## config.mk

```make
export PLATFORM = asap7
export DESIGN_NAME = serial_skip_adder_ctrl
export DESIGN_NICKNAME = d
export VERILOG_FILES = /design/src/rtl/serial_skip_adder_ctrl.sv
export SDC_FILE = /design/constraint.sdc
export NUM_CORES = 1
export LEC_CHECK = 0
export ABC_AREA = 1
export ABC_CLOCK_PERIOD_IN_PS = 1120
export BUFFER_PORTS_ARGS = -buffer_cell BUFx2_ASAP7_75t_R
export CORE_ASPECT_RATIO = 1.4
export CORE_UTILIZATION = 30
export CORNER = BC
export CTS_CLUSTER_DIAMETER = 8
export DETAILED_ROUTE_END_ITERATION = 10
export GPL_TIMING_DRIVEN = 0
export SLEW_MARGIN = 20
export SYNTH_ARGS = -nofsm -noshare
export SYNTH_HDL_FRONTEND = slang
export SYNTH_SLANG_ARGS = --single-unit
```

## constraint.sdc

```tcl
# times in ps, capacitances in fF
create_clock -name clk -period 1120 [get_ports clk]
set_input_delay 0 -clock clk [delete_from_list [all_inputs] [get_ports clk]]
set_output_delay 0 -clock clk [all_outputs]
set_load 2 [all_outputs]
```

## src/rtl/serial_skip_adder_ctrl.sv

```systemverilog
// rtl/serial_skip_adder_ctrl.sv - two-requester controller sharing one K-bit carry-skip slice
// A W-bit add runs one chunk per cycle; the result is held on a valid/ready port.
module serial_skip_adder_ctrl #(
  parameter int W  = 128,
  parameter int K  = 16,
  localparam int N  = W / K,
  localparam int CW = $clog2(N + 1)
) (
  input  logic          clk,
  input  logic          rst,
  input  logic          req0_valid,
  output logic          req0_ready,
  input  logic [W-1:0]  req0_a,
  input  logic [W-1:0]  req0_b,
  input  logic          req1_valid,
  output logic          req1_ready,
  input  logic [W-1:0]  req1_a,
  input  logic [W-1:0]  req1_b,
  output logic          res_valid,
  input  logic          res_ready,
  output logic [W-1:0]  res_sum,
  output logic          res_cout,
  output logic          res_id,
  output logic [CW-1:0] res_skip,
  output logic          busy
);
  localparam int IW = (N > 1) ? $clog2(N) : 1;

  typedef enum logic [1:0] {S_IDLE, S_RUN, S_DONE} state_t;

  state_t               r_state;
  state_t               w_state_nxt;
  logic [N-1:0][K-1:0]  r_a;
  logic [N-1:0][K-1:0]  r_b;
  logic [N-1:0][K-1:0]  r_sum;
  logic                 r_id;
  logic                 r_last_grant;
  logic                 r_carry;
  logic                 r_cout;
  logic [CW-1:0]        r_idx;
  logic [CW-1:0]        r_skip;

  logic                 w_gnt0;
  logic                 w_gnt1;
  logic                 w_accept;
  logic                 w_last_chunk;
  logic [IW-1:0]        w_sel;
  logic [K-1:0]         w_ca;
  logic [K-1:0]         w_cb;
  logic [K:0]           w_csum;
  logic                 w_p;
  logic                 w_carry_nxt;

  assign w_sel        = r_idx[IW-1:0];
  assign w_ca         = r_a[w_sel];
  assign w_cb         = r_b[w_sel];
  assign w_csum       = {1'b0, w_ca} + {1'b0, w_cb} + {{K{1'b0}}, r_carry};
  assign w_p          = &(w_ca ^ w_cb);
  // A fully propagating chunk passes its incoming carry straight through.
  assign w_carry_nxt  = w_p ? r_carry : w_csum[K];
  assign w_last_chunk = (r_idx == CW'(N - 1));
  assign w_accept     = w_gnt0 || w_gnt1;

  always_comb begin
    w_state_nxt = r_state;
    w_gnt0      = 1'b0;
    w_gnt1      = 1'b0;
    case (r_state)
      S_IDLE: begin
        // On a tie the requester that did not win last time is served.
        w_gnt0 = req0_valid && (!req1_valid || r_last_grant);
        w_gnt1 = req1_valid && (!req0_valid || !r_last_grant);
        if (w_gnt0 || w_gnt1) w_state_nxt = S_RUN;
      end
      S_RUN:   if (w_last_chunk) w_state_nxt = S_DONE;
      S_DONE:  if (res_ready) w_state_nxt = S_IDLE;
      default: w_state_nxt = S_IDLE;
    endcase
  end

  always_ff @(posedge clk or posedge rst) begin
    if (rst) begin
      r_state      <= S_IDLE;
      r_a          <= '0;
      r_b          <= '0;
      r_sum        <= '0;
      r_id         <= 1'b0;
      r_last_grant <= 1'b1;
      r_carry      <= 1'b0;
      r_cout       <= 1'b0;
      r_idx        <= '0;
      r_skip       <= '0;
    end else begin
      r_state <= w_state_nxt;
      if (w_accept) begin
        r_a          <= w_gnt1 ? req1_a : req0_a;
        r_b          <= w_gnt1 ? req1_b : req0_b;
        r_id         <= w_gnt1;
        r_last_grant <= w_gnt1;
        r_carry      <= 1'b0;
        r_idx        <= '0;
        r_skip       <= '0;
        r_sum        <= '0;
      end else if (r_state == S_RUN) begin
        r_sum[w_sel] <= w_csum[K-1:0];
        r_carry      <= w_carry_nxt;
        r_skip       <= r_skip + CW'(w_p);
        r_idx        <= r_idx + CW'(1);
        if (w_last_chunk) r_cout <= w_carry_nxt;
      end
    end
  end

  assign req0_ready = w_gnt0;
  assign req1_ready = w_gnt1;
  assign res_valid  = (r_state == S_DONE);
  assign res_sum    = r_sum;
  assign res_cout   = r_cout;
  assign res_id     = r_id;
  assign res_skip   = r_skip;
  assign busy       = (r_state != S_IDLE);

endmodule

```

## asap7_excerpts/config.mk

```make
# From asap7/config.mk (excerpt)
# A value set with ?= is a default, which the design's own settings replace.
export DONT_USE_CELLS          = *x1p*_ASAP7* *xp*_ASAP7*
export DONT_USE_CELLS          += SDF* ICG*
export IO_PLACER_H             ?= M4
export IO_PLACER_V             ?= M5
export MIN_ROUTING_LAYER       ?= M2
export MIN_CLK_ROUTING_LAYER   ?= M4
export MAX_ROUTING_LAYER       ?= M7
```

## asap7_excerpts/tech.lef

```lef
# From asap7/lef/asap7_tech_1x_201209.lef (excerpt)
LAYER M1
  TYPE ROUTING ;
  DIRECTION VERTICAL ;
  PITCH 0.036 ;
  WIDTH 0.018 ;
END M1
LAYER M2
  TYPE ROUTING ;
  DIRECTION HORIZONTAL ;
  WIDTH 0.018 ;
  PITCH 0.045 0.036 ;
END M2
LAYER M3
  TYPE ROUTING ;
  DIRECTION VERTICAL ;
  PITCH 0.036 ;
  WIDTH 0.018 ;
END M3
LAYER M4
  TYPE ROUTING ;
  DIRECTION HORIZONTAL ;
  PITCH 0.048 ;
  WIDTH 0.024 ;
END M4
LAYER M5
  TYPE ROUTING ;
  DIRECTION VERTICAL ;
  PITCH 0.048 ;
  WIDTH 0.024 ;
END M5
LAYER M6
  TYPE ROUTING ;
  DIRECTION HORIZONTAL ;
  PITCH 0.064 ;
  WIDTH 0.032 ;
END M6
LAYER M7
  TYPE ROUTING ;
  DIRECTION VERTICAL ;
  PITCH 0.064 ;
  WIDTH 0.032 ;
  TYPE ROUTING ;
  DIRECTION VERTICAL ;
END M7
# From asap7/lef/asap7sc7p5t_28_R_1x_220121a.lef (excerpt)
SITE asap7sc7p5t
  CLASS CORE ;
  SIZE 0.054 BY 0.270 ;
END asap7sc7p5t
```

## asap7_excerpts/setRC.tcl

```tcl
# From asap7/setRC.tcl (excerpt)
# kohm/um and fF/um, for estimates until the routed wires are extracted.
set_layer_rc -layer M2 -resistance 4.62311E-02 -capacitance 1.84542E-01
set_layer_rc -layer M3 -resistance 3.63251E-02 -capacitance 1.53955E-01
set_layer_rc -layer M4 -resistance 2.03083E-02 -capacitance 1.89434E-01
set_layer_rc -layer M5 -resistance 1.93005E-02 -capacitance 1.71593E-01
set_layer_rc -layer M6 -resistance 1.18619E-02 -capacitance 1.76146E-01
set_layer_rc -layer M7 -resistance 1.25311E-02 -capacitance 1.47030E-01
set_wire_rc -signal -resistance 3.23151E-02 -capacitance 1.73323E-01
set_wire_rc -clock -resistance 5.13971E-02 -capacitance 1.44549E-01
```

## asap7_excerpts/cells.lib

```liberty
/* Excerpt of the cell library that the flow read, with its values unchanged. It holds, for a
   selection of cell families, the type with the most instances after synthesis (run 1). Some cells
   of the worst setup path after synthesis (run 1) are included. Some of that path's arcs have their
   delay table, in full. The other tables are samples, cut to their first index points. All files
   have the units and conditions of the first. Other cells, attributes and tables are omitted. */
/* asap7/lib/NLDM/asap7sc7p5t_AO_RVT_FF_nldm_211120.lib.gz */
library (asap7sc7p5t_AO_RVT_FF_nldm_211120) {
  delay_model : table_lookup;
  capacitive_load_unit (1,ff);
  leakage_power_unit : "1pW";
  time_unit : "1ps";
  voltage_unit : "1V";
  input_threshold_pct_fall : 50;
  input_threshold_pct_rise : 50;
  nom_temperature : 0;
  nom_voltage : 0.77;
  output_threshold_pct_fall : 50;
  output_threshold_pct_rise : 50;
  slew_lower_threshold_pct_fall : 10;
  slew_lower_threshold_pct_rise : 10;
  slew_upper_threshold_pct_fall : 90;
  slew_upper_threshold_pct_rise : 90;
  operating_conditions (PVT_0P77V_0C) {
    process : 1;
    temperature : 0;
    voltage : 0.77;
  }
  cell (AO21x1_ASAP7_75t_R) {
    area : 0.08748;
    leakage_power () {
      value : 82.0151;
    }
    pin (Y) {
      direction : output;
      function : "(A1 * A2) + (B)";
      max_capacitance : 46.08;
    }
    pin (A1) {
      direction : input;
      capacitance : 0.620008;
      rise_capacitance : 0.620008;
      fall_capacitance : 0.611597;
    }
    pin (A2) {
      direction : input;
      capacitance : 0.634173;
      rise_capacitance : 0.634173;
      fall_capacitance : 0.634001;
    }
    pin (B) {
      direction : input;
      capacitance : 0.634463;
      rise_capacitance : 0.626818;
      fall_capacitance : 0.634463;
    }
  }
}
/* asap7/lib/NLDM/asap7sc7p5t_INVBUF_RVT_FF_nldm_220122.lib.gz */
library (asap7sc7p5t_INVBUF_RVT_FF_nldm_211120) {
  cell (INVx1_ASAP7_75t_R) {
    area : 0.04374;
    leakage_power () {
      value : 32.6162;
    }
    pin (Y) {
      direction : output;
      function : "!A";
      max_capacitance : 46.08;
    }
    pin (A) {
      direction : input;
      capacitance : 0.683716;
      rise_capacitance : 0.683678;
      fall_capacitance : 0.683716;
    }
  }
}
/* asap7/lib/NLDM/asap7sc7p5t_SIMPLE_RVT_FF_nldm_211120.lib.gz */
library (asap7sc7p5t_SIMPLE_RVT_FF_nldm_250407) {
  lu_table_template (delay_template_7x7) {
    variable_1 : input_net_transition;
    variable_2 : total_output_net_capacitance;
  }
  cell (AND3x1_ASAP7_75t_R) {
    area : 0.08748;
    pin (Y) {
      direction : output;
      function : "(A * B * C)";
      max_capacitance : 46.08;
      timing () {
        related_pin : "B";
        timing_sense : positive_unate;
        timing_type : combinational;
        cell_rise (delay_template_7x7) {
          index_1 ("5, 10, 20, 40, 80, 160, 320");
          index_2 ("0.72, 1.44, 2.88, 5.76, 11.52, 23.04, 46.08");
          values ( \
            "16.7725, 19.377, 23.8259, 31.8249, 47.072, 77.2787, 137.556", \
            "17.7186, 20.3156, 24.7689, 32.771, 48.0234, 78.2219, 138.515", \
            "19.5793, 22.1907, 26.653, 34.652, 49.9277, 80.1295, 140.418", \
            "22.2795, 24.9614, 29.5257, 37.6974, 53.023, 83.2383, 143.532", \
            "26.2325, 28.9676, 33.5729, 41.7565, 57.2065, 87.5833, 147.897", \
            "31.7725, 34.6854, 39.4779, 47.7063, 63.1082, 93.4879, 153.993", \
            "39.2848, 42.629, 47.7858, 56.3258, 71.9671, 102.407, 162.912" \
          );
        }
      }
    }
    pin (A) {
      direction : input;
      capacitance : 0.653322;
      rise_capacitance : 0.652422;
      fall_capacitance : 0.653322;
    }
    pin (B) {
      direction : input;
      capacitance : 0.612447;
      rise_capacitance : 0.612447;
      fall_capacitance : 0.601276;
    }
    pin (C) {
      direction : input;
      capacitance : 0.645417;
      rise_capacitance : 0.645417;
      fall_capacitance : 0.633478;
    }
  }
  cell (XOR2x2_ASAP7_75t_R) {
    area : 0.16038;
    pin (Y) {
      direction : output;
      function : "(A * !B) + (!A * B)";
      max_capacitance : 92.16;
      timing () {
        related_pin : "A";
        timing_sense : non_unate;
        timing_type : combinational;
        cell_fall (delay_template_7x7) {
          index_1 ("5, 10, 20, 40, 80, 160, 320");
          index_2 ("1.44, 2.88, 5.76, 11.52, 23.04, 46.08, 92.16");
          values ( \
            "18.7489, 21.3266, 25.5636, 32.9249, 46.6309, 73.4954, 126.992", \
            "20.2846, 22.86, 27.0952, 34.4645, 48.1726, 75.0396, 128.57", \
            "23.4707, 26.0325, 30.2648, 37.6291, 51.3328, 78.2185, 131.709", \
            "28.8609, 31.5017, 35.8033, 43.1942, 56.9436, 83.8125, 137.337", \
            "36.4853, 39.239, 43.6695, 51.2201, 65.0607, 91.9903, 145.508", \
            "47.3014, 50.3441, 55.0196, 62.7482, 76.6215, 103.519, 157.153", \
            "63.3813, 66.7317, 71.8856, 79.9796, 93.9777, 120.892, 174.429" \
          );
        }
      }
    }
    pin (A) {
      direction : input;
      capacitance : 0.995826;
      rise_capacitance : 0.918719;
      fall_capacitance : 0.995826;
    }
    pin (B) {
      direction : input;
      capacitance : 1.08174;
      rise_capacitance : 1.08174;
      fall_capacitance : 1.0752;
    }
  }
}
/* asap7/lib/NLDM/asap7sc7p5t_SEQ_RVT_FF_nldm_220123.lib */
library (asap7sc7p5t_SEQ_RVT_FF_nldm_220123) {
  power_lut_template (passive_power_template_7x1) {
    variable_1 : input_transition_time;
  }
  cell (DFFASRHQNx1_ASAP7_75t_R) {
    area : 0.37908;
    leakage_power () {
      value : 190.671;
    }
    pin (QN) {
      direction : output;
      function : "IQN";
      max_capacitance : 46.08;
    }
    pin (CLK) {
      direction : input;
      capacitance : 0.503152;
      rise_capacitance : 0.503152;
      fall_capacitance : 0.502958;
      internal_power () {
        when : "(!D * !RESETN * !SETN * !QN)";
        rise_power (passive_power_template_7x1) {
          index_1 ("5, 10");
          values ( \
            "0.3345, 0.32966" \
          );
        }
      }
    }
    pin (D) {
      direction : input;
      capacitance : 0.623429;
      rise_capacitance : 0.623429;
      fall_capacitance : 0.620511;
    }
    pin (RESETN) {
      direction : input;
      capacitance : 0.802909;
      rise_capacitance : 0.802909;
      fall_capacitance : 0.800303;
    }
    pin (SETN) {
      direction : input;
      capacitance : 1.16446;
      rise_capacitance : 1.16211;
      fall_capacitance : 1.16446;
    }
    ff (IQN,IQNN) {
      clear : "!SETN";
      clocked_on : "CLK";
      next_state : "!D";
      preset : "!RESETN";
    }
  }
}
```

# ---- Word-level counts from Yosys, hierarchy flattened
# Index checks and enable logic that the tools add are counted.
dict set report op_classes {
  mux 24
  n_bitwise 2
  n_addsub 4
  n_lt_le_gt_ge 2
  eq_ne 6
  n_reduce_logical 16
}
# op n
set ops {}
lappend ops {{128-bit two-way mux} 4}
lappend ops {{128-bit bitwise mux} 1}
lappend ops {{16-bit binary-select mux with 3-bit select} 2}
lappend ops {{16-bit demux with 3-bit select} 1}
lappend ops {{16-bit two-way mux} 3}
lappend ops {{16-bit by 16-bit adder with 17-bit output} 1}
lappend ops {{17-bit by 1-bit adder with 17-bit output} 1}
lappend ops {{4-bit two-way mux} 4}
lappend ops {{16-bit AND reduction} 1}
lappend ops {{16-bit XOR} 1}
lappend ops {{2-bit two-way mux} 3}
lappend ops {{2-bit one-hot mux with 3 select lines} 1}
lappend ops {{3-bit AND reduction} 2}
lappend ops {{1-bit two-way mux} 5}
lappend ops {{4-bit by 1-bit adder with 4-bit output} 1}
lappend ops {{4-bit by 1-bit adder with 4-bit output (second input constant)} 1}
lappend ops {{4-bit by 3-bit equality test with 1-bit output (second input constant)} 1}
lappend ops {{1-bit logical OR} 4}
lappend ops {{3-bit by 4-bit < comparator with 1-bit output (second input constant)} 1}
lappend ops {{2-bit != test (second input constant)} 2}
lappend ops {{2-bit nonzero test} 2}
lappend ops {{3-bit by 1-bit >= comparator with 1-bit output (second input constant)} 1}
lappend ops {{1-bit logical AND} 3}
lappend ops {{1-bit zero test} 3}
lappend ops {{5 further kinds} 5}
dict set report totals {
  elab_cells 85
  ff_bits 398
}

# ---- Logic depth before layout (Yosys ltp)
# Gate-level depths: netlist (run 1).
dict set report depth {
  ltp_word 7
  depth_mapped 17
  mapped_depth_nobuf 15
}

# ---- Worst setup path after synthesis (run 1)
# OpenSTA, ideal clock, no wires.
dict set report synth_path {
  kind {flip-flop to flip-flop}
  from {register r_idx[1]}
  to {register r_sum, in the netlist res_sum[110]}
  required_ps 1104.3
  n_path_buf 3
  path_stages_with_launch 16
  synth_period_minus_slack_ps 327.6
  slack_ps 792.4
  arrival_ps 311.9
  path_cell_list {DFFASRHQNx1 BUFx6f INVx2 BUFx6f BUFx2 OAI21x1 AOI21x1 NOR2x1 FAx1 FAx1 INVx1 AND3x1 OAI21x1 NAND2x1 XOR2x2 OAI21x1}
}
dict set report synth_between {
  elab_chain_len 7
  elab_cells_between_ends 14
  classes_between {add/sub (2); order compare (2); mux (9); reduce/logical (1)}
}
# item line_no
set synth_lines {}
lappend synth_lines {{start, declared} 40} ;# logic [CW-1:0] r_idx;
lappend synth_lines {{start signal, assigned} 108} ;# r_idx <= r_idx + CW'(1);
lappend synth_lines {{16-bit binary-select mux with 3-bit select, or another cell as far along} 55} ;# assign w_ca = r_a[w_sel];
lappend synth_lines {{16-bit two-way mux (implied by the code), or another cell as far along} 55}
lappend synth_lines {{16-bit by 16-bit adder with 17-bit output / 16-bit two-way mux (equally long branches)} {57, 105}}
lappend synth_lines {{17-bit by 1-bit adder with 17-bit output / 16-bit demux with 3-bit select (equally long branches)} {57, 105}}
lappend synth_lines {{128-bit bitwise mux (*)} 105} ;# r_sum[w_sel] <= w_csum[K-1:0];
lappend synth_lines {{128-bit two-way mux (*)} 104} ;# end else if (r_state == S_RUN) begin
lappend synth_lines {{128-bit two-way mux (*)} 95} ;# if (w_accept) begin
lappend synth_lines {{end signal, assigned by index} 105}
lappend synth_lines {{end, declared} 35} ;# logic [N-1:0][K-1:0] r_sum;
# Every way passes the cells marked *; elsewhere a longest branch is shown, timed or not. The select of a mux whose other input is x is not followed.
# A chain may end at the register's enable or synchronous reset.

# ---- Worst setup path in the final report (run 1)
dict set report layout_path {
  from {register r_idx[2]}
  to {register r_sum, in the netlist res_sum[94]}
}
# The elaborated chain is that of the path after synthesis.

# ---- Cells and area after synthesis (run 1), for the excerpt's cell types
# lib_cell n total_area_um2
set synth_cells_by_type {}
lappend synth_cells_by_type {AO21x1 536 46.889}
lappend synth_cells_by_type {INVx1 436 19.071}
lappend synth_cells_by_type {DFFASRHQNx1 398 150.874}
lappend synth_cells_by_type {XOR2x2 29 4.651}
lappend synth_cells_by_type {AND3x1 13 1.137}
lappend synth_cells_by_type {{types not in the excerpt (28)} 1247 127.488}
lappend synth_cells_by_type {total 2659 350.110}

# ---- Cell delays on the worst setup path before layout (run 1)
# OpenSTA, ideal clock, no wires.
dict set report synth_path_start {
  kind {flip-flop to flip-flop}
  launch_clock_arrival_ps 0.0
}
# lib_cell arc edges input_slew_ps fanout load_cap_fF arc_delay_ps t_out_ps
set synth_path_arcs {}
lappend synth_path_arcs {DFFASRHQNx1 {CLK to QN} {rise to fall} 0.0 1 1.33 38.3 38.3}
lappend synth_path_arcs {BUFx6f {A to Y} {fall to fall} 18.3 6 4.84 17.0 55.3}
lappend synth_path_arcs {INVx2 {A to Y} {fall to rise} 7.8 2 2.42 7.1 62.5}
lappend synth_path_arcs {BUFx6f {A to Y} {rise to rise} 9.2 10 12.84 17.7 80.2}
lappend synth_path_arcs {BUFx2 {A to Y} {rise to rise} 16.3 10 12.62 31.7 111.9}
lappend synth_path_arcs {OAI21x1 {B to Y} {rise to fall} 40.2 1 1.09 13.5 125.4}
lappend synth_path_arcs {AOI21x1 {A2 to Y} {fall to rise} 16.2 1 1.05 10.9 136.3}
lappend synth_path_arcs {NOR2x1 {A to Y} {rise to fall} 16.6 3 4.32 19.2 155.5}
lappend synth_path_arcs {FAx1 {B to CON} {fall to rise} 26.7 2 3.38 35.4 190.9}
lappend synth_path_arcs {FAx1 {A to CON} {rise to fall} 54.8 2 1.91 24.4 215.3}
lappend synth_path_arcs {INVx1 {A to Y} {fall to rise} 34.0 2 1.69 15.2 230.5}
lappend synth_path_arcs {AND3x1 {B to Y} {rise to rise} 18.6 1 1.24 21.2 251.7}
lappend synth_path_arcs {OAI21x1 {A1 to Y} {rise to fall} 12.4 1 1.05 7.6 259.3}
lappend synth_path_arcs {NAND2x1 {A to Y} {fall to rise} 11.1 1 0.92 10.3 269.6}
lappend synth_path_arcs {XOR2x2 {A to Y} {rise to fall} 11.6 8 8.63 31.3 300.9}
lappend synth_path_arcs {OAI21x1 {A2 to Y} {fall to rise} 25.8 1 0.62 11.1 311.9}
dict set report synth_path_end {
  arrival_ps 311.9
  required_ps 1104.3
  slack_ps 792.4
}

==> metrics.md, run 1 <==
| Metric | Value |
|---|---|
| Status | `finished, violations left` |
| Failing checks | `hold timing` |
| Avg WL per Cell | `2.55 um` |
| Hold Path Class | `input pin to register` |
| Cell row count | `149` |
| Fin crit period | `401 ps` |
| Total gr overflow | `0` |
| Yosys top cell area share | `0.431` |
| Skew-Pair Late Insertion Delay | `84 ps` |
| Reg2reg start | `r_idx[2]` |
| Clock power share | `0.104` |
| Startpoint types | `register` |
| Post-route cell area | `577 um^2` |
| Relative max-transition margin | `0.543` |
| Most frequent cell after synthesis | `AO21x1` |
| Library cells used by synthesis | `33` |
| Die height | `42.4 um` |
| Final core utilization | `0.497` |
| Crit-path leading delay family | `buffers and inverters` |
| Power Internal | `2.67 mW` |
| Fillcell total | `5546` |
| Final GP Congestion | `0.609` |
| Cts repair resizes | `0` |
| Hold slack | `-16.6 ps` |
| Unrepaired setup endpoints after global routing | `false` |
| WL final | `15200 um` |
| Final hold vios | `29` |
| Num Clock Sinks | `398` |
| Layout Skew | `13.2 ps` |
| P&R area growth vs syn | `64.8%` |
| Async SR Flop Fraction | `1.00` |
| Post-synth top cells | `536 x AO21x1, 436 x INVx1, 398 x DFFASRHQNx1, 334 x NOR2x1, 257 x OA21x2` |
| Hold Buf Count CTS | `830` |
| Switching Share | `0.469` |
| Dpl hpwl | `10400 um` |
| # H-tree levels | `1` |
| WP data required | `1180 ps` |
| Worst setup path class | `register to register` |
| Comb power frac | `0.691` |
| Worst setup EP type | `register` |
| CP Cell Sequence | `BUFx3 > INVx1 > BUFx3 > BUFx2 > AOI21x1 > NOR2x1 > FAx1 > FAx1 > INVx1 > AND3x1 > OAI21x1 > NAND2x1 > XOR2x2 > OAI21x1` |
| Crit path max fanout | `10` |
| Max-Cap Viols | `0` |
| Area contributors post-synth | `DFFASRHQNx1 43%, AO21x1 13%, NOR2x1 8.3%` |
| First DRT Iteration DRCs | `692` |
| Hold path startpoint | `req0_a[33]` |
| Post-CTS Setup Inserts | `0` |
| Area after DPL | `429 um^2` |
| Leakage | `320 nW` |
| Worst-Margin Slew | `146 ps` |
| Final TNS setup | `0 ps` |
| Final Setup Violations | `0` |
| DRT antenna net count | `0` |
| Peak VDD IR | `0.00558 V` |
| Flop pwr share | `0.205` |
| Register area share after synthesis | `0.431` |
| Vias | `39.2k` |
| I/O Pins | `655` |
| Top cell type by total area after synthesis | `DFFASRHQNx1` |
| Bufs and invs on worst path | `5` |
| Arrival time worst endpoint | `461 ps` |
| Syn Inst Count | `2659` |
| PwrDens | `8710 mW/mm^2` |
| Root Buffer | `BUFx8` |
| Synthesized cell area | `350 um^2` |
| TritonCTS clock tree | `done` |
| Die ar. | `0.00131 mm^2` |
| Footprint of the multi-input gates | `164 um^2` |
| Chip width | `30.9 um` |
| DR vias/cell | `6.56` |
| Ys flop type | `DFFASRHQNx1` |
| Seq cells post-synth | `398` |
| Initial Util | `0.302` |
| Post-Syn Area per Cell | `0.132 um^2` |
| Period utilisation layout | `0.358` |
| Crit path launch | `r_idx[2]` |
| Clock Tree Buf Depth | `3` |
| Layout Nets | `6098` |
| Fmax | `2490 MHz` |
| Ys Warns | `1` |
| Ant diodes | `0` |
| CTS buffer count | `30` |
| Pins Over Slew Limit | `0` |
| Tot Pwr | `5.03 mW` |
| Vias in the first global route | `30.3k` |
| Slowest-stage cell, CP | `DFFASRHQNx1` |
| GRT Total Usage | `0.119` |
| First-pass GRT wire length | `18900 um` |
| Sw power | `2.36 mW` |
| IO Port Bufs | `654` |
| Router iterations before antenna repair | `4` |
| Clock-pin slew on the worst setup and hold paths | `14 ps` |
| Storage element area | `151 um^2` |
| Post-route DRC violation count | `0` |
| Core footprint | `0.00116 mm^2` |
| Largest net degree at the start of global routing | `49` |
| Ratio of cells with drive above 1 in the final layout | `0.545` |
| Crit-path max cell delay | `45 ps` |
==> flip-flops by register name (all words and copies together), names as in the netlist <==
register,cells
res_cout,1
res_skip,4
res_sum,128
r_a,128
r_carry,1
r_idx,4
r_last_grant,1
r_b,128
res_id,1
r_state,2
==> area by class of cell <==
cell class              instances  share of cell area
plain buffers                 181              0.0283
clock buffers                  33              0.0171
clock inverters                22             0.00874
inverters                     439              0.0334
multi-input cells            1640               0.283
flip-flops and latches        398               0.261
well taps                     373              0.0188
tie cells                     398              0.0302
repair buffers               2491               0.319
==> cells in the final DEF (no fill, tap or decap), types with 5 or more instances in the layout <==
master	count
OA21x2	257
BUFx6f	10
AND3x1	13
INVx4	6
INVx1	435
TIEHIx1	398
BUFx3	13
NOR2x2	5
BUFx16f	37
AO32x1	22
BUFx12f	10
OAI21x1	182
DFFASRHQNx1	398
NAND3x1	6
AOI21x1	82
NAND2x1	73
XOR2x2	29
BUFx8	5
OAI22x1	25
NOR2x1	334
XNOR2x2	16
BUFx2	2622
AO21x1	536
AO22x1	44
==> worst min-delay path, delay by kind of cell <==
kind                   cells  cell delay (ps)
AOI/OAI and AO/OA          3               38
buffers and inverters      3               36
==> layer usage <==
metal,up-vias,wire (um),part of all wire,global-route usage
M6,4,2,0.00013,0
M3,3458,7450,0.49,0.241
M4,516,1990,0.13,0.0439
M1,14100,-,-,-
M2,21100,5130,0.34,0.275
M5,4,638,0.042,0.0245
M7,-,7,0.00046,0
==> stage by stage <==
step / instances / setup slack (ps)
6_report: 5975 / 719
5_1_grt: 5975 / 707
4_1_cts: 4977 / 726
3_5_place_dp: 4092 / 731
3_3_place_gp: 4083 / -195
2_1_floorplan: 3056 / 94.5
==> path summary, 6_finish.rpt <==
check / slack [ps] / cells after the start / endpoint
max: 719 / 14 / res_sum[94]
min in group asynchronous: 6 / 8 / res_sum[28]
min reg2reg: 40 / 1 / res_sum[10]
max reg2reg: 719 / 14 / res_sum[94]
max in group asynchronous: 907 / 12 / r_b[96]
min: -17 / 6 / r_a[33]
==> logic make-up after synthesis <==
kind of cell               synth area share
xor gates and xnor gates             0.0206
AOI/OAI and AO/OA                     0.332
and+or+nand+nor                       0.114
buffers and inverters                 0.102
DFF                                   0.431
adders and majority gates           0.00117
other                              0.000125
==> power groups by stage <==
stage	registers [mW]	clock network, mW	logic (mW)
after floorplan	1.02	0	2.36
after global placement	1.07	0	2.90
after detailed placement	1.04	0	2.92
after CTS	1.03	0.526	3.21
after global routing	1.04	0.543	3.59
final	1.03	0.524	3.48
(Power assumes the default switching activity.)
==> inputs of run 2 (changes only) <==
--- a/config.mk
+++ b/config.mk
@@ -5,8 +5,8 @@
 export SDC_FILE = /design/constraint.sdc
 export NUM_CORES = 1
 export LEC_CHECK = 0
-export ABC_AREA = 1
-export ABC_CLOCK_PERIOD_IN_PS = 1120
+export ABC_AREA = 0
+export ABC_CLOCK_PERIOD_IN_PS = 414
 export BUFFER_PORTS_ARGS = -buffer_cell BUFx2_ASAP7_75t_R
 export CORE_ASPECT_RATIO = 1.4
 export CORE_UTILIZATION = 30
==> constraint.sdc (replaced) <==
# times in ps, capacitances in fF
create_clock -name clk -period 414 [get_ports clk]
set_input_delay 0 -clock clk [delete_from_list [all_inputs] [get_ports clk]]
set_output_delay 0 -clock clk [all_outputs]
set_load 2 [all_outputs]
==> run 2 against run 1 <==
The flow finishes with violations (hold timing, setup timing). Non-clock buffer count is 14 higher. Wire length grew 0.74%. Sequential power grew to 2.8 times the previous value. Critical endpoint is now res_sum[14].
==> metrics.md, run 2 <==
| Metric | Value |
|---|---|
| Area contributors post-synth | `DFFASRHQNx1 44%, OA211x2 9.8%, AOI21x1 9.2% (was DFFASRHQNx1 43%, AO21x1 13%, NOR2x1 8.3%)` |
| Yosys top cell area share | `0.439 (was 0.431)` |
| TritonCTS clock tree | `done (unchanged)` |
| Final GP Congestion | `0.634 (was 0.609)` |
| Hold slack | `-34.2 ps (was -16.6 ps)` |
| Ant diodes | `0 (unchanged)` |
| IO Port Bufs | `654 (unchanged)` |
| Avg WL per Cell | `2.61 um (was 2.55 um)` |
| Compound-gate portion of the synthesized area | `0.286 (was 0.332)` |
| Most common cell after layout, fill and taps aside | `BUFx2 (unchanged)` |
| CP Cell Sequence | `BUFx12 > BUFx6f > BUFx12f > NAND2x1 > OA211x2 > OR4x1 > OAI21x1 > FAx1 > FAx1 > INVx1 > MAJx2 > OAI22x1 > NAND3x1 > AO221x2 > OR3x1 > AND4x1 > BUFx6f > OAI21x1 (was BUFx3 > INVx1 > BUFx3 > BUFx2 > AOI21x1 > NOR2x1 > FAx1 > FAx1 > INVx1 > AND3x1 > OAI21x1 > NAND2x1 > XOR2x2 > OAI21x1)` |
| GRT Total Usage | `0.123 (was 0.119)` |
| PwrDens | `22600 mW/mm^2 (was 8710 mW/mm^2)` |
| Die ar. | `0.00129 mm^2 (was 0.00131 mm^2)` |
| Fmax | `2280 MHz (was 2490 MHz)` |
| DR vias/cell | `6.74 (was 6.56)` |
| First DRT Iteration DRCs | `738 (was 692)` |
| Fin crit period | `438 ps (was 401 ps)` |
| Router iterations before antenna repair | `4 (unchanged)` |
| Final Setup Violations | `42 (was 0)` |
| # H-tree levels | `1 (unchanged)` |
| Final core utilization | `0.504 (was 0.497)` |
| Chip width | `30.6 um (was 30.9 um)` |
| Leakage | `328 nW (was 320 nW)` |
| First-pass GRT wire length | `18900 um (about the same)` |
| Crit-path max cell delay | `50 ps (was 45 ps)` |
| Seq cells post-synth | `398 (unchanged)` |
| Crit path capture | `res_sum[14] (was res_sum[94])` |
| Skew-Pair Late Insertion Delay | `87 ps (was 84 ps)` |
| Root Buffer | `BUFx8 (unchanged)` |
| Reg2Reg Setup Slack | `-24 ps (was 719 ps)` |
| Die height | `42.1 um (was 42.4 um)` |
| Ys flop type | `DFFASRHQNx1 (unchanged)` |
| Dpl hpwl | `10400 um (about the same)` |
| Post-Syn Area per Cell | `0.134 um^2 (was 0.132 um^2)` |
| Final Worst Setup Slack | `-24.1 ps (was 719 ps)` |
| Arrival time worst endpoint | `496 ps (was 461 ps)` |
| Max-Cap Viols | `0 (unchanged)` |
| Period utilisation layout | `1.06 (was 0.358)` |
| I/O Pins | `655 (unchanged)` |
| Library cells used by synthesis | `46 (was 33)` |
| Fin cells | `5876 (was 5975)` |
| Pins Over Slew Limit | `0 (unchanged)` |
| Top cell type by total area after synthesis | `DFFASRHQNx1 (unchanged)` |
| Async SR Flop Fraction | `1.00 (unchanged)` |
| R2R depth | `18 (was 14)` |
| Placed Instances | `3986 (was 4092)` |
| Reg2reg end | `res_sum[14] (was res_sum[94])` |
| DRT antenna net count | `0 (unchanged)` |
| Fillcell total | `5438 (was 5546)` |
| Reg2reg start | `r_idx[1] (was r_idx[2])` |
| Final hold vios | `120 (was 29)` |
| Failing checks | `hold timing, setup timing (was hold timing)` |
| Total gr overflow | `0 (unchanged)` |
| Layout Skew | `16.8 ps (was 13.2 ps)` |
| Status | `finished, violations left (unchanged)` |
| Initial Util | `0.301 (was 0.302)` |
| Relative max-transition margin | `0.146 (was 0.543)` |
| Register area share after synthesis | `0.439 (was 0.431)` |
| Largest net degree at the start of global routing | `96 (was 49)` |
| Core footprint | `0.00114 mm^2 (was 0.00116 mm^2)` |
| Syn Inst Count | `2560 (was 2659)` |
| WP data required | `472 ps (was 1180 ps)` |
| Hold Path Class | `input pin to register (unchanged)` |
| Ratio of cells with drive above 1 in the final layout | `0.589 (was 0.545)` |
| Synthesized-area fraction occupied by and/or/nand/nor cells | `0.153 (was 0.114)` |
| Clock-pin slew on the worst setup and hold paths | `17 ps (was 14 ps)` |
| XOR/XNOR Fraction of Synth Area | `0.0135 (was 0.0206)` |
| Adder-cell share of the synthesized area | `0.00500 (was 0.00117)` |
| Worst setup EP type | `register (unchanged)` |
| Startpoint types | `register (unchanged)` |
| CTS buffer count | `30 (unchanged)` |
| Ys Warns | `1 (unchanged)` |
| WL final | `15300 um (was 15200 um)` |
| Post-synth top cells | `466 x INVx1, 398 x DFFASRHQNx1, 291 x NAND2x1, 288 x OA211x2, 272 x AOI21x1 (was 536 x AO21x1, 436 x INVx1, 398 x DFFASRHQNx1, 334 x NOR2x1, 257 x OA21x2)` |
| Peak VDD IR | `0.0188 V (was 0.00558 V)` |
| Num Clock Sinks | `398 (unchanged)` |
| P&R area growth vs syn | `67.3% (was 64.8%)` |
| Post-route DRC violation count | `0 (unchanged)` |
| Synthesized cell area | `344 um^2 (was 350 um^2)` |
| Worst setup path class | `register to register (unchanged)` |
| Vias | `39.6k (was 39.2k)` |
| Crit path max fanout | `13 (was 10)` |
| Most frequent cells in the layout | `2611 x BUFx2, 464 x INVx1, 398 x DFFASRHQNx1, 398 x TIEHIx1, 290 x NAND2x1 (was 2622 x BUFx2, 536 x AO21x1, 435 x INVx1)` |
| Crit path launch | `r_idx[1] (was r_idx[2])` |
| Cell row count | `148 (was 149)` |
| Unrepaired setup endpoints after global routing | `true (was false)` |
| Largest family of logic cells by synthesized area | `compound AO/OA/AOI/OAI gates (unchanged)` |
| Slowest-stage cell, CP | `DFFASRHQNx1 (unchanged)` |
| Most frequent cell after synthesis | `INVx1 (was AO21x1)` |
| Worst-Margin Slew | `273 ps (was 146 ps)` |
| Clock Tree Buf Depth | `3 (unchanged)` |
| Layout Nets | `6000 (was 6098)` |
| Vias in the first global route | `30.4k (was 30.3k)` |
[run 2: power by group]
group          total [mW]  switching [mW]  internal, mW  leakage [nW]
Sequential           2.92           0.521          2.40          46.7
Clock                1.53           0.765         0.768          13.9
Combinational        8.53            4.50          4.03           267
Total                13.0            5.79          7.20           328
[run 2: timing repair]
action	in CTS	in global routing
gates cloned	1	0
hold buffers	818	980
resized for setup	46	8
pin swaps	17	29
setup buffers	28	12
endpoints found under the setup margin	108	55
endpoints found under the hold margin	511	290
[run 2: per-layer routing]
layer,routed length (um),global-route usage
M4,2130,0.0442
M3,7450,0.247
M5,741,0.0327
M2,5000,0.277
M7,11,0
M6,1,0
[run 2: final cells by class]
| class | count | area (um^2) | area share |
|---|---|---|---|
| buffer | 187 | 16.0 | 0.0278 |
| clock buffer | 32 | 9.65 | 0.0168 |
| clock inverter | 24 | 7.57 | 0.0132 |
| inverter | 469 | 20.7 | 0.0361 |
| multi-input combinational | 1498 | 158 | 0.274 |
| sequential | 398 | 151 | 0.262 |
| tap | 371 | 10.8 | 0.0188 |
| tie | 398 | 17.4 | 0.0303 |
| timing repair buffer | 2499 | 185 | 0.321 |
[run 2: metrics by stage]
step                      area [um^2]  setup WS, ps  setup TNS [ps]  total power [mW]
final                             575         -24.1            -418              13.0
after global routing              575         -24.2            -422              13.3
after CTS                         502         -10.7            -117              12.2
after detailed placement          421         -72.7           -4427              9.82
after global placement            420          -100           -4639              9.80
after floorplan                   361          1.11               0              8.07
[run 2: how the worst min path moves through the flow]
stage | startpoint | endpoint | slack [ps] | depth (start not counted)
3_5_place_dp | rst | res_sum[57] | 11 | 2
4_1_cts | req0_b[91] | r_b[91] | -57 | 4
5_1_grt | req1_b[22] | r_b[22] | -38 | 6
6_report | req1_b[54] | r_b[54] | -34 | 6
2_1_floorplan | res_ready | r_state[1] | 7 | 2
3_3_place_gp | res_ready | r_state[1] | 22 | 3
[run 2: critical path, delay by kind of cell, from the launching register on]
family	cells	cell delay, ps
adder cells (fa/ha/maj)	3	80
AND/OR/NAND/NOR	5	91
AO/OA/AOI/OAI	5	95
buffers and inverters	5	85
flip-flops	1	50
[run 2: cell families (layout without fill, tap and decap cells)]
group / Yosys count / in the layout
AOI/OAI and AO/OA: 864 / 864
xor gates and xnor gates: 29 / 29
adders and majority gates: 12 / 12
buffers and inverters: 663 / 3211
DFF: 398 / 398
other: 1 / 398
and+or+nand+nor: 593 / 593
==> inputs of run 3 (changes only) <==
--- a/config.mk
+++ b/config.mk
@@ -14,6 +14,7 @@
 export CTS_CLUSTER_DIAMETER = 8
 export DETAILED_ROUTE_END_ITERATION = 10
 export GPL_TIMING_DRIVEN = 0
+export REMOVE_ABC_BUFFERS = 1
 export SLEW_MARGIN = 20
 export SYNTH_ARGS = -nofsm -noshare
 export SYNTH_HDL_FRONTEND = slang
==> run 3 against run 2 <==
The run still ends with hold timing, setup timing unresolved. Global-route usage down 2.4 points. Clock skew down 3.1 ps. Highest routed layer unchanged. Largest cell class unchanged. First-iteration DRC count increased by 20%.
==> metrics.md, run 3 (synthesis results as in run 2) <==
| Metric | Value |
|---|---|
| Worst setup path class | `register to register (unchanged)` |
| Failing checks | `hold timing, setup timing (unchanged)` |
| Sw power | `5.31 mW (was 5.79 mW)` |
| TritonCTS clock tree | `done (unchanged)` |
| Layout Nets | `5861 (was 6000)` |
| Final Worst Setup Slack | `-7.58 ps (was -24.1 ps)` |
| Final Setup Violations | `15 (was 42)` |
| Period utilisation layout | `1.02 (was 1.06)` |
| Initial Util | `0.301 (unchanged)` |
| Hold Crit Depth | `4 (was 6)` |
| Reg2Reg Setup Slack | `-8 ps (was -24 ps)` |
| Dpl hpwl | `7540 um (was 10400 um)` |
| Worst-Margin Slew | `175 ps (was 273 ps)` |
| Router iterations before antenna repair | `4 (unchanged)` |
| I/O Pins | `655 (unchanged)` |
| Vias in the first global route | `29.3k (was 30.4k)` |
| Ratio of cells with drive above 1 in the final layout | `0.578 (was 0.589)` |
| Relative max-transition margin | `0.454 (was 0.146)` |
| Reg2reg start | `r_idx[0] (was r_idx[1])` |
| Area after DPL | `424 um^2 (was 421 um^2)` |
| Comb power frac | `0.664 (was 0.657)` |
| Clock Tree Buf Depth | `3 (unchanged)` |
| Startpoint types | `register (unchanged)` |
| Cell row count | `148 (unchanged)` |
| Clock-pin slew on the worst setup and hold paths | `16 ps (was 17 ps)` |
| Crit path max fanout | `17 (was 13)` |
| Chip width | `30.6 um (unchanged)` |
| CTS buffer count | `27 (was 30)` |
| R2R depth | `14 (was 18)` |
| Fin cells | `5732 (was 5876)` |
| Die height | `42.1 um (unchanged)` |
| WL final | `13300 um (was 15300 um)` |
| Power Internal | `7.10 mW (was 7.20 mW)` |
| Core footprint | `0.00114 mm^2 (unchanged)` |
| Avg WL per Cell | `2.32 um (was 2.61 um)` |
| First DRT Iteration DRCs | `885 (was 738)` |
| Die ar. | `0.00129 mm^2 (unchanged)` |
| Final GP Congestion | `0.547 (was 0.634)` |
| Layout Skew | `13.7 ps (was 16.8 ps)` |
| Final TNS setup | `-60.1 ps (was -418 ps)` |
| Root Buffer | `BUFx8 (unchanged)` |
| Ant diodes | `0 (unchanged)` |
| Worst setup EP type | `register (unchanged)` |
| Arrival time worst endpoint | `480 ps (was 496 ps)` |
| Post-route cell area | `574 um^2 (was 575 um^2)` |
| First-pass GRT wire length | `16000 um (was 18900 um)` |
| Pins Over Slew Limit | `0 (unchanged)` |
| Post-route DRC violation count | `0 (unchanged)` |
| Placed Instances | `3866 (was 3986)` |
| Most common cell after layout, fill and taps aside | `BUFx2 (unchanged)` |
| Hold Path Class | `input pin to register (unchanged)` |
| Num Clock Sinks | `398 (unchanged)` |
| Leakage | `335 nW (was 328 nW)` |
| PwrDens | `21600 mW/mm^2 (was 22600 mW/mm^2)` |
| Final hold vios | `97 (was 120)` |
| GRT Total Usage | `0.0981 (was 0.123)` |
| Flop pwr share | `0.230 (was 0.225)` |
| Skew-Pair Late Insertion Delay | `83 ps (was 87 ps)` |
| Status | `finished, violations left (unchanged)` |
| # H-tree levels | `1 (unchanged)` |
| Unrepaired setup endpoints after global routing | `true (unchanged)` |
| Fmax | `2370 MHz (was 2280 MHz)` |
| Max-Cap Viols | `0 (unchanged)` |
| P&R area growth vs syn | `66.8% (was 67.3%)` |
| Hold path startpoint | `req1_a[84] (was req1_b[54])` |
| Total gr overflow | `0 (unchanged)` |
| IO Port Bufs | `654 (unchanged)` |
| Crit path launch | `r_idx[0] (was r_idx[1])` |
| WP data required | `473 ps (was 472 ps)` |
| Tot Pwr | `12.4 mW (was 13.0 mW)` |
| Most frequent cells in the layout | `2407 x BUFx2, 464 x INVx1, 398 x DFFASRHQNx1, 398 x TIEHIx1, 290 x NAND2x1 (was 2611 x BUFx2, 464 x INVx1, 398 x DFFASRHQNx1, 398 x TIEHIx1, 290 x NAND2x1)` |
| Hold slack | `-46.6 ps (was -34.2 ps)` |
| Peak VDD IR | `0.0163 V (was 0.0188 V)` |
| DRT antenna net count | `0 (unchanged)` |
| DP Worst Slack | `-147 ps (was -72.7 ps)` |
| DR vias/cell | `6.57 (was 6.74)` |
| Vias | `37.7k (was 39.6k)` |
| Hold Path Sink | `r_a[84] (was r_b[54])` |
| Largest net degree at the start of global routing | `65 (was 96)` |
| Fin crit period | `422 ps (was 438 ps)` |
| Reg2reg end | `res_sum[15] (was res_sum[14])` |
| Clock power share | `0.106 (was 0.118)` |
| Switching Share | `0.428 (was 0.445)` |
-- run 3: metal layers --
layer  up-vias  global-route usage  wire length [um]
M1       13700                   -                 -
M2       20400               0.222              4330
M3        3057               0.203              6830
M4         518              0.0299              1570
M5           4              0.0246               566
M6           2                   0                 1
M7           -                   0                 4
-- run 3: worst max path at each step --
stage | endpoint | slack [ps] | cells past startpoint
floorplan | res_skip[1] | -663 | 6
global placement | r_idx[2] | -918 | 3
detailed placement | res_sum[14] | -147 | 17
CTS | res_sum[62] | 0.3 | 19
global route | res_sum[14] | -17 | 16
finish | res_sum[15] | -8 | 14
-- run 3: layout make-up --
class,instances,area (um^2)
Multi-Input combinational cell,1499,158
Fill cell,4782,568
Inverter,469,21.6
Timing Repair Buffer,2548,201
Clock inverter,19,5.04
Sequential cell,398,151
Tap cell,371,10.8
Clock buffer,29,8.63
Timing Repair inverter,1,0.117
Tie cell,398,17.4
-- run 3: worst max-delay path: stages (launching register included) --
cell and delay, ps:
DFFASRHQNx1 47, BUFx10 24, BUFx12f 17, NOR2x2 28, AND2x4 24, AO32x1 21, AOI211x1 10, BUFx6f 18
MAJx2 24, AO221x1 25, AND5x1 22, OA211x2 25, AO221x1 22, XOR2x2 36, OA21x2 23
-- run 3: power by group through the flow --
stage / combinational (mW) / sequential, mW / clock (mW)
after floorplan: 5.53 / 3.00 / 0
after global placement: 6.73 / 3.12 / 0
after detailed placement: 6.73 / 2.89 / 0
after CTS: 7.66 / 2.85 / 1.32
after global routing: 8.56 / 2.89 / 1.37
final: 8.24 / 2.86 / 1.32
-- run 3: timing repair --
action | CTS | global route
setup buffers | 44 | 15
gates resized for setup | 56 | 12
hold buffers | 796 | 957
endpoints found under the hold margin | 455 | 281
pin swaps | 26 | 44
setup endpoints to repair | 209 | 122
cloned | 8 | 5
-- run 3: through the flow --
step	hold WS, ps	util
2_1_floorplan	6.80	-
3_3_place_gp	21.4	0.355
3_5_place_dp	16.1	0.372
4_1_cts	-60.4	0.440
5_1_grt	-50.2	0.503
6_report	-46.6	0.503
